[src/rtl/nibbler_input_port.sv]
// nibbler_input_port: synchronised, debounced 4-bit pushbutton port feeding the uP core.
// Latency: buttons_raw to level/event is DEBOUNCE_CYCLES+2 rising edges (2 sync + debounce run).
// Backpressure: none; press events are sticky until a rd_strobe edge clears them (set wins).
//
// Ports:
//   clock        system clock, rising edge
//   reset        asynchronous, active-low; clears all state
//   buttons_raw  raw asynchronous bouncing buttons (1 = pressed)
//   rd_strobe    core reads the port this cycle; clears sticky press events at the edge
//   pushbuttons  value seen by the core: sticky events or debounced levels (see macro)
//   level        debounced stable level per button
//   any_event    OR of the four sticky press-event flags
//
// Build option: define INPUT_PORT_EDGE_LATCH_EN to present sticky press events on
// pushbuttons; otherwise pushbuttons carries the debounced level. The event flags
// and any_event behave identically in both builds.
//
// DEBOUNCE_CYCLES must lie in 1..2**CNT_W so that DEBOUNCE_CYCLES-1 fits the counter.

module nibbler_input_port #(
  parameter int DEBOUNCE_CYCLES = 4,
  parameter int CNT_W           = 3
) (
  input  logic       clock,
  input  logic       reset,
  input  logic [3:0] buttons_raw,
  input  logic       rd_strobe,
  output logic [3:0] pushbuttons,
  output logic [3:0] level,
  output logic       any_event
);

  localparam logic [CNT_W-1:0] CNT_MAX = CNT_W'(DEBOUNCE_CYCLES - 1);

  // Two-flop synchroniser per bit.
  logic [3:0] sync1_q;
  logic [3:0] sync2_q;

  // Debounce state per bit.
  logic [3:0][CNT_W-1:0] cnt_q;
  logic [3:0][CNT_W-1:0] cnt_d;
  logic [3:0]            stable_q;
  logic [3:0]            stable_d;

  // Sticky press events.
  logic [3:0] event_q;
  logic [3:0] event_d;
  logic [3:0] press;

  always_ff @(posedge clock or negedge reset) begin
    if (!reset) begin
      sync1_q <= '0;
      sync2_q <= '0;
    end else begin
      sync1_q <= buttons_raw;
      sync2_q <= sync1_q;
    end
  end

  // Counter only advances while the synchronised value disagrees with the
  // stable value; any agreement restarts the run, which is what rejects glitches.
  always_comb begin
    cnt_d    = cnt_q;
    stable_d = stable_q;
    for (int i = 0; i < 4; i++) begin
      if (sync2_q[i] == stable_q[i]) begin
        cnt_d[i] = '0;
      end else if (cnt_q[i] == CNT_MAX) begin
        stable_d[i] = sync2_q[i];
        cnt_d[i]    = '0;
      end else begin
        cnt_d[i] = cnt_q[i] + CNT_W'(1);
      end
    end
  end

  // Only a 0->1 flip of the stable level is a press; a new press on the read
  // edge overrides the clear so it is never lost.
  always_comb begin
    press   = stable_d & ~stable_q;
    event_d = press | (event_q & ~{4{rd_strobe}});
  end

  always_ff @(posedge clock or negedge reset) begin
    if (!reset) begin
      cnt_q    <= '0;
      stable_q <= '0;
      event_q  <= '0;
    end else begin
      cnt_q    <= cnt_d;
      stable_q <= stable_d;
      event_q  <= event_d;
    end
  end

  assign level     = stable_q;
  assign any_event = |event_q;

`ifdef INPUT_PORT_EDGE_LATCH_EN
  assign pushbuttons = event_q;
`else
  assign pushbuttons = stable_q;
`endif

endmodule
[config.mk]
export PLATFORM = ihp-sg13g2
export DESIGN_NAME = nibbler_input_port
export DESIGN_NICKNAME = d
export VERILOG_FILES = /design/src/rtl/nibbler_input_port.sv
export SDC_FILE = /design/constraint.sdc
export NUM_CORES = 1
export LEC_CHECK = 0
export ABC_AREA = 1
export BUFFER_PORTS_ARGS = -buffer_cell sg13g2_buf_2
export CAP_MARGIN = 20
export CORE_MARGIN = 25
export CORE_UTILIZATION = 49
export DETAILED_ROUTE_END_ITERATION = 16
export PLACE_DENSITY_LB_ADDON = 0.3
export SYNTH_ARGS = -nofsm -noshare
export SYNTH_HDL_FRONTEND = slang
export SYNTH_SLANG_ARGS = --single-unit
export TNS_END_PERCENT = 30
[constraint.sdc]
create_clock -name clock -period 0.8 [get_ports clock]
set_input_delay 0.2 -clock clock [delete_from_list [all_inputs] [get_ports clock]]
set_output_delay 0.2 -clock clock [all_outputs]
set_load 0.05 [all_outputs]
### Word level (Yosys, flattened, before mapping)

Cells that the tools add are included.
W data, S select, Z words.

| storage, ports and cells | value |
|---|---|
| logic and storage cells | 42 |
| input port bits | 7 |
| bits in latches | 0 |
| flip-flop bits (word level) | 28 |
| memory bits (writable) | 0 |
| bits in read-only memories | 0 |
| memories | 0 |

| operators by class | value |
|---|---|
| shift operators | 0 |
| add/sub/neg operators | 4 |
| order comparisons | 0 |
| bitwise logic cells | 5 |
| equality and inequality tests | 8 |
| $mul | 0 |
| multiplexer cells | 16 |
| divide/modulo/power cells | 0 |
| reductions and logical operators | 1 |

Operators with widths:

| operator | number |
|---|---|
| $mux W3 | 8 |
| $add A3 B1 Y3 const B | 4 |
| $eq A3 B2 Y1 const B | 4 |
| $and A4 B4 Y4 | 2 |
| $mux W1 | 8 |
| $not A4 Y4 | 2 |
| $eq A1 B1 Y1 | 4 |
| $or A4 B4 Y4 | 1 |
| $reduce_or A4 Y1 | 1 |

### Logic depth before layout (Yosys ltp)

Gate-level depths: netlist (run 1).

| logic depth | value |
|---|---|
| depth in word-level cells | 5 |
| depth in mapped cells | 4 |

### Least setup slack after synthesis (run 1)

No wires, ideal clock.

| path | value |
|---|---|
| path type | reg2out |
| from | register stable_q[3], in the netlist level[3] |
| to | output pushbuttons[3] |
| setup slack | 11 ps |
| arrival time | 589 ps |
| stages on the path, launching flop included | 2 |
| cell sequence | dfrbpq_1 > buf_1 |

RTL lines:

| item | RTL line | RTL |
|---|---|---|
| from (decl) | 42 | `logic [3:0] stable_q;` |
| from (signal assigned) | 91 | `stable_q <= stable_d;` |
| to (decl) | 28 | `output logic [3:0] pushbuttons,` |

No word-level cell between the ends.

### Worst setup path after layout (run 1)

| path | value |
|---|---|
| from | register event_q[2] |
| to | output any_event |

| on the way | value |
|---|---|
| longest elaborated chain between the ends | 1 |

RTL lines:

| item | RTL line | RTL |
|---|---|---|
| from (decl) | 46 | `logic [3:0] event_q;` |
| from (signal assigned) | 92 | `event_q <= event_d;` |
| $reduce_or A4 Y1 | 97 | `assign any_event = \|event_q;` |
| to (decl) | 30 | `output logic any_event` |

Every way passes these cells.

==> qor.yml, run 1 <==
first_global_vias: 745
reg2reg_depth: 2
timing.hold.ws_ns: 0.0807
path_cells: "nor2_2 -> nand2_2 -> buf_8"
syn_nets: 111
fmax_mhz: 1200
grt.total_usage_pct: 3.05
grt_pass1_wl_um: 4180
path_class: "reg2out"
viasPerCell: 5.39
cts_hold_buf: 0
ant_nets: 0
max_stage_delay_ns: 0.21
nWellTaps: 0
syn-cell-area_mm2: 0.00199
wl_metal2_um: 1380
cts_sinks: 28
layout_setup_ws_ns: -0.0337
ir_worst_vdd_mv: 10.6
path_buf_inv: 1
fin_nets: 134
cp_num_cells: 3
cpLargestDelayFamily: "flip-flops"
wire_per_inst_um: 21.0
hold_viol_final: 0
drc: 0
diodes: 0
end_kind: "output pin"
synthDistinctLibCells: 11
fillCellCount: 186
antenna_found_initial: 0
drtIter0Drc: 22
synth.top_cell.area_share_pct: 68.9
metal4WireLength_um: 31
maxSlewViolCount: 0
die_area_mm2: 0.0129
max-cap-violations: 0
fp-row-count: 16
gp_congestion: 0.486
wirelength_um: 2630
grt_max_degree: 9
cp.required_ns: 0.60
core_area_mm2: 0.00380
place_area_mm2: 0.00216
worstMarginPinSlew_ns: 0.136
utilization_pct: 61.4
cts_tree: "done"
clk_pin_slew_ns: 0.08
critPathLaunchType: "flop"
cts_made_buffers: 5
via_count: 674
cts_root_buf: "buf_2"
ioPinCount: 16
syn_area_per_cell_um2: 19.1
clk_path_buf_depth: 2
place_ws_ns: 0.140
power.density_mw_per_mm2: 1710
holdPathStages: 1
start_util_pct: 52.3
max_slew_margin_pct: 94.6
yosysSeqAreaShare_pct: 68.9
syn2layout_area_growth_pct: 17.3
p_leak_nw: 109
hp-class: "in2reg"
skew_ns: 0.00940
dr.pass1.iters: 4
syn_inst: 104
rsz0062_at_grt: "yes"
design_area_mm2: 0.00234
fp.dieW_um: 114
fin_tns_setup_ns: -0.0646
h-tree-depth: 2
fp.dieH_um: 114
crit_slowest_cell: "dfrbpq_2"
crit_fanout: 2
ys_ff_latch: 28
drive_above_1_share_pct: 31.2
synth_top_cell_by_area: "dfrbpq_1"
grt_overflow_total: 0
clk_latency_ns: 0.21
synth_area_leaders: "dfrbpq_1 (69%), nand2_1 (9.1%), nor2_1 (4.0%), nor3_1 (3.6%), xnor2_1 (2.9%)"
dp_hpwl_um: 2070
ys_warn_count: 1
setup_viol: 3
violations: "negative setup slack"
port_buffers: 15
dr_wl_metal3_um: 1220
min_period_ns: 0.834
drv_fanout: 0
fin_crit_sh_pct: 104
critPathArrivalTime_ns: 0.63
outcome: "finished, violations left"
## sequential cells by signal (all words and copies together) (netlist names)
name	count
event_q	4
level	4
sync1_q	4
cnt_q	12
sync2_q	4
## layer usage
metal | GRT usage [%] | up-vias | part of all wire (%)
Metal2 | 7.25 | 283 | 52
Metal1 | - | 385 | -
Metal5 | 0 | - | 0
Metal3 | 5.19 | 6 | 46
Metal4 | 0 | 0 | 1.2
## layout by cell type, fill, tap and decap left out
cell type,n
nand3_1,4
nor2_2,5
nand2_1,24
nor2_1,9
dfrbpq_2,6
xnor2_1,4
inv_1,9
buf_1,2
dfrbpq_1,22
buf_2,11
nor3_1,8
nand2_2,5
nor2b_1,4
buf_8,7
buf_4,5
## worst paths after layout
kind                               to           start  slack [ns]
min in group asynchronous    level[2]           reset        0.26
min reg2reg                sync2_q[1]      sync1_q[1]        0.19
max reg2reg                  cnt_q[1]        level[0]        0.17
max                         any_event      event_q[2]       -0.03
min                        sync1_q[3]  buttons_raw[3]        0.08
max in group asynchronous  sync2_q[2]           reset        0.39
## synthesized netlist by cell type (all sizes together)
library cell	instances
buf	4
dfrbpq	28
inv	9
nand2	29
nand3	4
nor2	14
nor2b	4
nor3	8
xnor2	4
## stage by stage
stage,cells,power [mW]
after floorplan,104,3.13
after global placement,118,3.38
after detailed placement,118,3.42
after CTS,125,3.92
after global routing,125,4.17
final,125,4.00
## layout make-up
type | instances | area, um2 | area share (%)
clock buffer | 5 | 45.4 | 1.94
sequential | 28 | 1380 | 59.2
inverter | 9 | 49.0 | 2.10
timing repair buffer | 20 | 307 | 13.1
multi-input combinational | 63 | 552 | 23.6
## cells by family (layout without fill, tap and decap cells)
group / after synthesis / after routing / share of synthesized area [%]
and+or+nand+nor: 59 / 59 / 24.2
DFF: 28 / 28 / 68.9
buffers and inverters: 13 / 34 / 3.92
xor gates and xnor gates: 4 / 4 / 2.92
## power by group
part | switching [mW] | internal (mW)
Sequential | 0.208 | 2.31
Combinational | 0.610 | 0.487
Clock | 0.259 | 0.126
## timing repair
| item | in CTS | in global routing |
|---|---|---|
| resized for setup | 16 | 7 |
| pin swaps | 1 | 0 |
| endpoints found under the setup margin | 9 | 9 |
| setup buffers | 2 | 0 |
No activity file was read; power rests on OpenSTA's default activity.
==> run 2, diff against run 1 <==
Settings changed: CTS_CLUSTER_DIAMETER set to 100, PLACE_DENSITY set to 0.75, PLACE_DENSITY_LB_ADDON 0.3 to not set.
==> qor.yml, run 2 (synthesis gave the netlist of run 1 again) <==
outcome: "finished, violations left"
violations: "negative setup slack"
drtIter0Drc: 17  # -23%
start_util_pct: 52.3  # unchanged
cts_hold_buf: 0  # unchanged
p_leak_nw: 108  # -0.70%
cts_sinks: 28  # unchanged
layout_setup_ws_ns: -0.0241  # +0.00959 ns
grt_max_degree: 9  # unchanged
max_slew_margin_pct: 94.2  # -0.41 points
viasPerCell: 5.41  # +0.32%
p_total_mw: 4.03  # +0.75%
via_count: 687  # +1.9%
gp_congestion: 0.492  # +1.2%
ioPinCount: 16  # unchanged
maxSlewViolCount: 0  # unchanged
die_area_mm2: 0.0129  # unchanged
nWellTaps: 0  # unchanged
wire_per_inst_um: 20.7  # -1.5%
dp_cells: 119  # +0.85%
cp.required_ns: 0.60  # about the same
clk_path_buf_depth: 2  # unchanged
ant_nets: 0  # unchanged
cts_root_buf: "buf_2"
drc: 0  # unchanged
cpLargestDelayFamily: "flip-flops"
antenna_found_initial: 0  # unchanged
ir_worst_vdd_mv: 11.8  # +12%
dr_wl_metal3_um: 1210  # -0.49%
dp_hpwl_um: 2040  # -1.1%
end_kind: "output pin"
grt_pass1_wl_um: 4320  # +3.3%
rsz0062_at_grt: "yes"
reg2reg_depth: 3  # +1
worstMarginPinSlew_ns: 0.146  # +0.0102 ns
critPathArrivalTime_ns: 0.62  # about the same
fin_tns_setup_ns: -0.0241  # +0.0404 ns
syn2layout_area_growth_pct: 17.0
path_cells: "nor2_2 -> nand2_2 -> buf_8"
fp-row-count: 16  # unchanged
fin_crit_sh_pct: 103  # -1.2 points
holdPathStages: 1  # unchanged
h-tree-depth: 2  # unchanged
wl_metal2_um: 1410  # +2.5%
setup_viol: 1  # -2
max-cap-violations: 0  # unchanged
hold_viol_final: 0  # unchanged
cts_tree: "done"
fin_nets: 136  # +1.5%
critPathLaunchType: "flop"
dr.pass1.iters: 4  # unchanged
grt.total_usage_pct: 3.18  # +0.12 points
fmax_mhz: 1210  # +1.2%
drv_fanout: 0  # unchanged
port_buffers: 15  # unchanged
cts_made_buffers: 5  # unchanged
cp_num_cells: 3  # unchanged
fp.dieW_um: 114  # unchanged
max_stage_delay_ns: 0.20  # about the same
grt_overflow_total: 0  # unchanged
crit_slowest_cell: "dfrbpq_1"
first_global_vias: 749  # +0.54%
clk_latency_ns: 0.20  # about the same
fp.dieH_um: 114  # unchanged
final_cells: 127  # +1.6%
core_area_mm2: 0.00380  # unchanged
crit_fanout: 2  # unchanged
fillCellCount: 189  # +1.6%
final_cell_mix: "nand2_1 (24), dfrbpq_1 (24), buf_2 (14)"
path_buf_inv: 1  # unchanged
min_period_ns: 0.824  # -0.00959 ns
largest_register: "cnt_q"
hp-class: "in2reg"
largest_reg_flops: 12  # unchanged
power.density_mw_per_mm2: 1730  # +0.98%
diodes: 0  # unchanged
skew_ns: 0.00223  # -0.00717 ns
wirelength_um: 2630  # about the same
path_class: "reg2out"
metal4WireLength_um: 4  # -87%
drive_above_1_share_pct: 29.1  # -2.1 points
clk_pin_slew_ns: 0.07  # about the same
-- run 2: timing repair --
| action | 4_1_cts | 5_1_grt |
|---|---|---|
| pin swaps | 0 | 2 |
| hold endpoints to repair | 0 | 0 |
| resized for setup | 12 | 11 |
| cloned | 0 | 0 |
| setup buffers | 0 | 3 |
| endpoints found under the setup margin | 9 | 9 |
-- run 2: stage by stage --
step	hold slack, ns	util [%]	cell area [um2]	setup slack (ns)
2_1_floorplan	0.184	-	1990	0.0106
3_5_place_dp	0.184	56.1	2130	0.176
4_1_cts	0.0632	58.7	2230	-0.0510
6_report	0.0770	61.3	2330	-0.0241
5_1_grt	0.0368	61.3	2330	-0.0832
3_3_place_gp	0.184	56.1	2130	0.178
-- run 2: report_power, final --
part	switching [mW]	internal (mW)	total [mW]
combinational	0.614	0.525	1.14
clock	0.252	0.126	0.378
sequential	0.203	2.31	2.51
total	1.07	2.96	4.03
-- run 2: worst paths after layout --
path,start,endpoint,slack [ns]
worst max-delay path,event_q[0],any_event,-0.02
worst min-delay path,buttons_raw[1],sync1_q[1],0.08
worst max register to register,level[1],cnt_q[5],0.10
worst min register to register,sync1_q[3],sync2_q[3],0.20
max in group asynchronous,reset,cnt_q[5],0.40
min in group asynchronous,reset,cnt_q[7],0.21
-- run 2: cell type report --
cell class / instances / area (um2) / area share [%]
flip-flops and latches: 28 / 1380 / 59.2
multi-input cells: 63 / 552 / 23.7
repair buffers: 22 / 305 / 13.1
inverters: 9 / 49.0 / 2.10
clock buffers: 5 / 45.4 / 1.95
-- run 2: routing by layer --
layer   track usage, %  part of all wire [%]
Metal4               0                  0.15
Metal2            7.74                    54
Metal5               0                     0
Metal3            5.25                    46
==> run 3, diff against run 2 <==
Settings changed: CORE_AREA set to 25 25 88 91, CORE_MARGIN 25 to not set, CORE_UTILIZATION 49 to not set, DIE_AREA set to 0 0 113 116, HOLD_SLACK_MARGIN set to 0.15.
Clock period 0.8 ns to 1 ns, I/O delays scaled along.
==> qor.yml, run 3 (synthesis gave the netlist of run 1 again) <==
outcome: "finished, final reports clean"
maxSlewViolCount: 0  # unchanged
hp-start: "sync1_q[1]"
seqPwrFrac_pct: 66.2  # +3.9 points
fmax_mhz: 1110
antenna_found_initial: 0  # unchanged
place_ws_ns: 0.256  # +0.0800 ns
reg2reg_depth: 2  # -1
crit_fanout: 2  # unchanged
drive_above_1_share_pct: 22.8  # -6.3 points
ant_nets: 0  # unchanged
combPwrFrac_pct: 23.7  # -4.6 points
fp-row-count: 17  # +1
clk_latency_ns: 0.20  # about the same
wire_per_inst_um: 20.2  # -2.5%
grt_pass1_wl_um: 4250  # -1.7%
syn2layout_area_growth_pct: 12.5
p_total_mw: 2.99  # -26%
max-cap-violations: 0  # unchanged
cp.required_ns: 0.75  # +0.15 ns
via_count: 663  # -3.5%
holdPathStages: 0  # -1
end_kind: "output pin"
die_area_mm2: 0.0131  # +1.3%
path_class: "reg2out"
rsz0062_at_grt: "no"
grt_max_degree: 9  # unchanged
h-tree-depth: 2  # unchanged
p_sw_share_pct: 27.5  # +0.93 points
hold_end: "sync2_q[1]"
p_switching_mw: 0.822  # -23%
largest_register: "cnt_q"
skew_ns: 0.00196  # -0.000273 ns
clk_path_buf_depth: 2  # unchanged
critPathLaunchType: "flop"
setup_viol: 0  # -1
fp.dieW_um: 113  # -0.65%
worstMarginPinSlew_ns: 0.180  # +0.0339 ns
cts_made_buffers: 5  # unchanged
fin_nets: 136  # unchanged
drc: 0  # unchanged
p_clk_share_pct: 10.1  # +0.7 points
utilization_pct: 55.8  # -5.4 points
clk_pin_slew_ns: 0.07  # about the same
grt_overflow_total: 0  # unchanged
timing.rr.start: "level[3]"
rr_endpoint: "cnt_q[10]"
viasPerCell: 5.22  # -3.5%
fp.dieH_um: 116  # +2.0%
cts_tree: "done"
ioPinCount: 16  # unchanged
max_slew_margin_pct: 92.8  # -1.4 points
hp-class: "reg2reg"
drv_fanout: 0  # unchanged
drtIter0Drc: 22  # +5
dp_hpwl_um: 2030  # -0.80%
final_cell_mix: "dfrbpq_1 (28), nand2_1 (25), buf_2 (21)"
ff_latch_area_mm2: 0.00137  # -0.53%
ir_worst_vdd_mv: 11.0  # -6.5%
layout_setup_ws_ns: 0.0982  # +0.122 ns
hold_viol_final: 0  # unchanged
regToRegSetupSlack_ns: 0.39  # +0.29 ns
gp_congestion: 0.489  # -0.51%
core_area_mm2: 0.00401  # +5.4%
dr.pass1.iters: 4  # unchanged
mostFrequentLayoutCell: "dfrbpq_1"
power.density_mw_per_mm2: 1340  # -23%
cts_root_buf: "buf_2"
wirelength_um: 2560  # -2.5%
fin_tns_setup_ns: 0  # +0.0241 ns
cts_sinks: 28  # unchanged
fillCellCount: 214  # +13%
start_util_pct: 49.6  # -2.7 points
grt.total_usage_pct: 3.08  # -0.099 points
nWellTaps: 0  # unchanged
port_buffers: 15  # unchanged
diodes: 0  # unchanged
internal-power_mw: 2.17  # -27%
critPathArrivalTime_ns: 0.65  # +0.03 ns
multi_input_area_um2: 541  # -2.0%
first_global_vias: 728  # -2.8%
largest_reg_flops: 12  # unchanged
fin_crit_sh_pct: 90.2
min_period_ns: 0.902
p_leak_nw: 122  # +13%
==> run 3: changes by cell type in the layout (fill, tap and decap cells not counted), sizes merged <==
| cell | change |
|---|---|
| buf | -4 |
| dlygate4sd3 | +4 |
==> run 3: routing by layer <==
| layer | GRT usage (%) | routed length (um) |
|---|---|---|
| Metal2 | 7.81 | 1480 |
| Metal3 | 4.79 | 1060 |
| Metal4 | 0 | 24 |
| Metal5 | 0 | 0 |
==> run 3: final cells by class <==
type	count	area share, %
clock buffer	5	2.03
timing repair buffer	22	10.4
sequential	28	61.3
inverter	9	2.19
multi-input combinational	63	24.1
==> run 3: stage by stage <==
stage               instances  hold WS [ns]  instance area [um2]
CTS                       127         0.199                 2230
detailed placement        118         0.184                 2120
floorplan                 104         0.184                 1990
global placement          118         0.185                 2120
finish                    127         0.203                 2240
global route              127         0.210                 2240
==> run 3: power groups by stage <==
stage	logic (mW)	clock network [mW]	registers, mW
after global routing	0.785	0.353	2.00
after detailed placement	0.706	0	2.01
final	0.711	0.301	1.98
after floorplan	0.415	0	2.09
after global placement	0.689	0	2.00
after CTS	0.717	0.317	1.98
==> run 3: repair_timing <==
| item | in CTS | in global routing |
|---|---|---|
| hold endpoints to repair | 4 | 0 |
| endpoints found under the setup margin | 0 | 1 |
| resized for setup | 0 | 1 |
| setup buffers | 0 | 0 |
| hold buffers | 4 | 0 |
==> run 3: how the worst max path moves through the flow <==
stage	startpoint	to	slack, ns	cells after the start
floorplan	level[3]	pushbuttons[3]	0.16	1
global placement	reset	cnt_q[9]	0.27	2
detailed placement	reset	cnt_q[9]	0.26	2
CTS	event_q[2]	any_event	0.04	3
global route	event_q[2]	any_event	0.0003	3
finish	event_q[2]	any_event	0.1	3
==> run 3: worst max-delay path, stage by stage, from the launching register on <==
cell	delay, ns
dfrbpq_1	0.20
nor2_1	0.08
nand2_1	0.07
buf_4	0.11
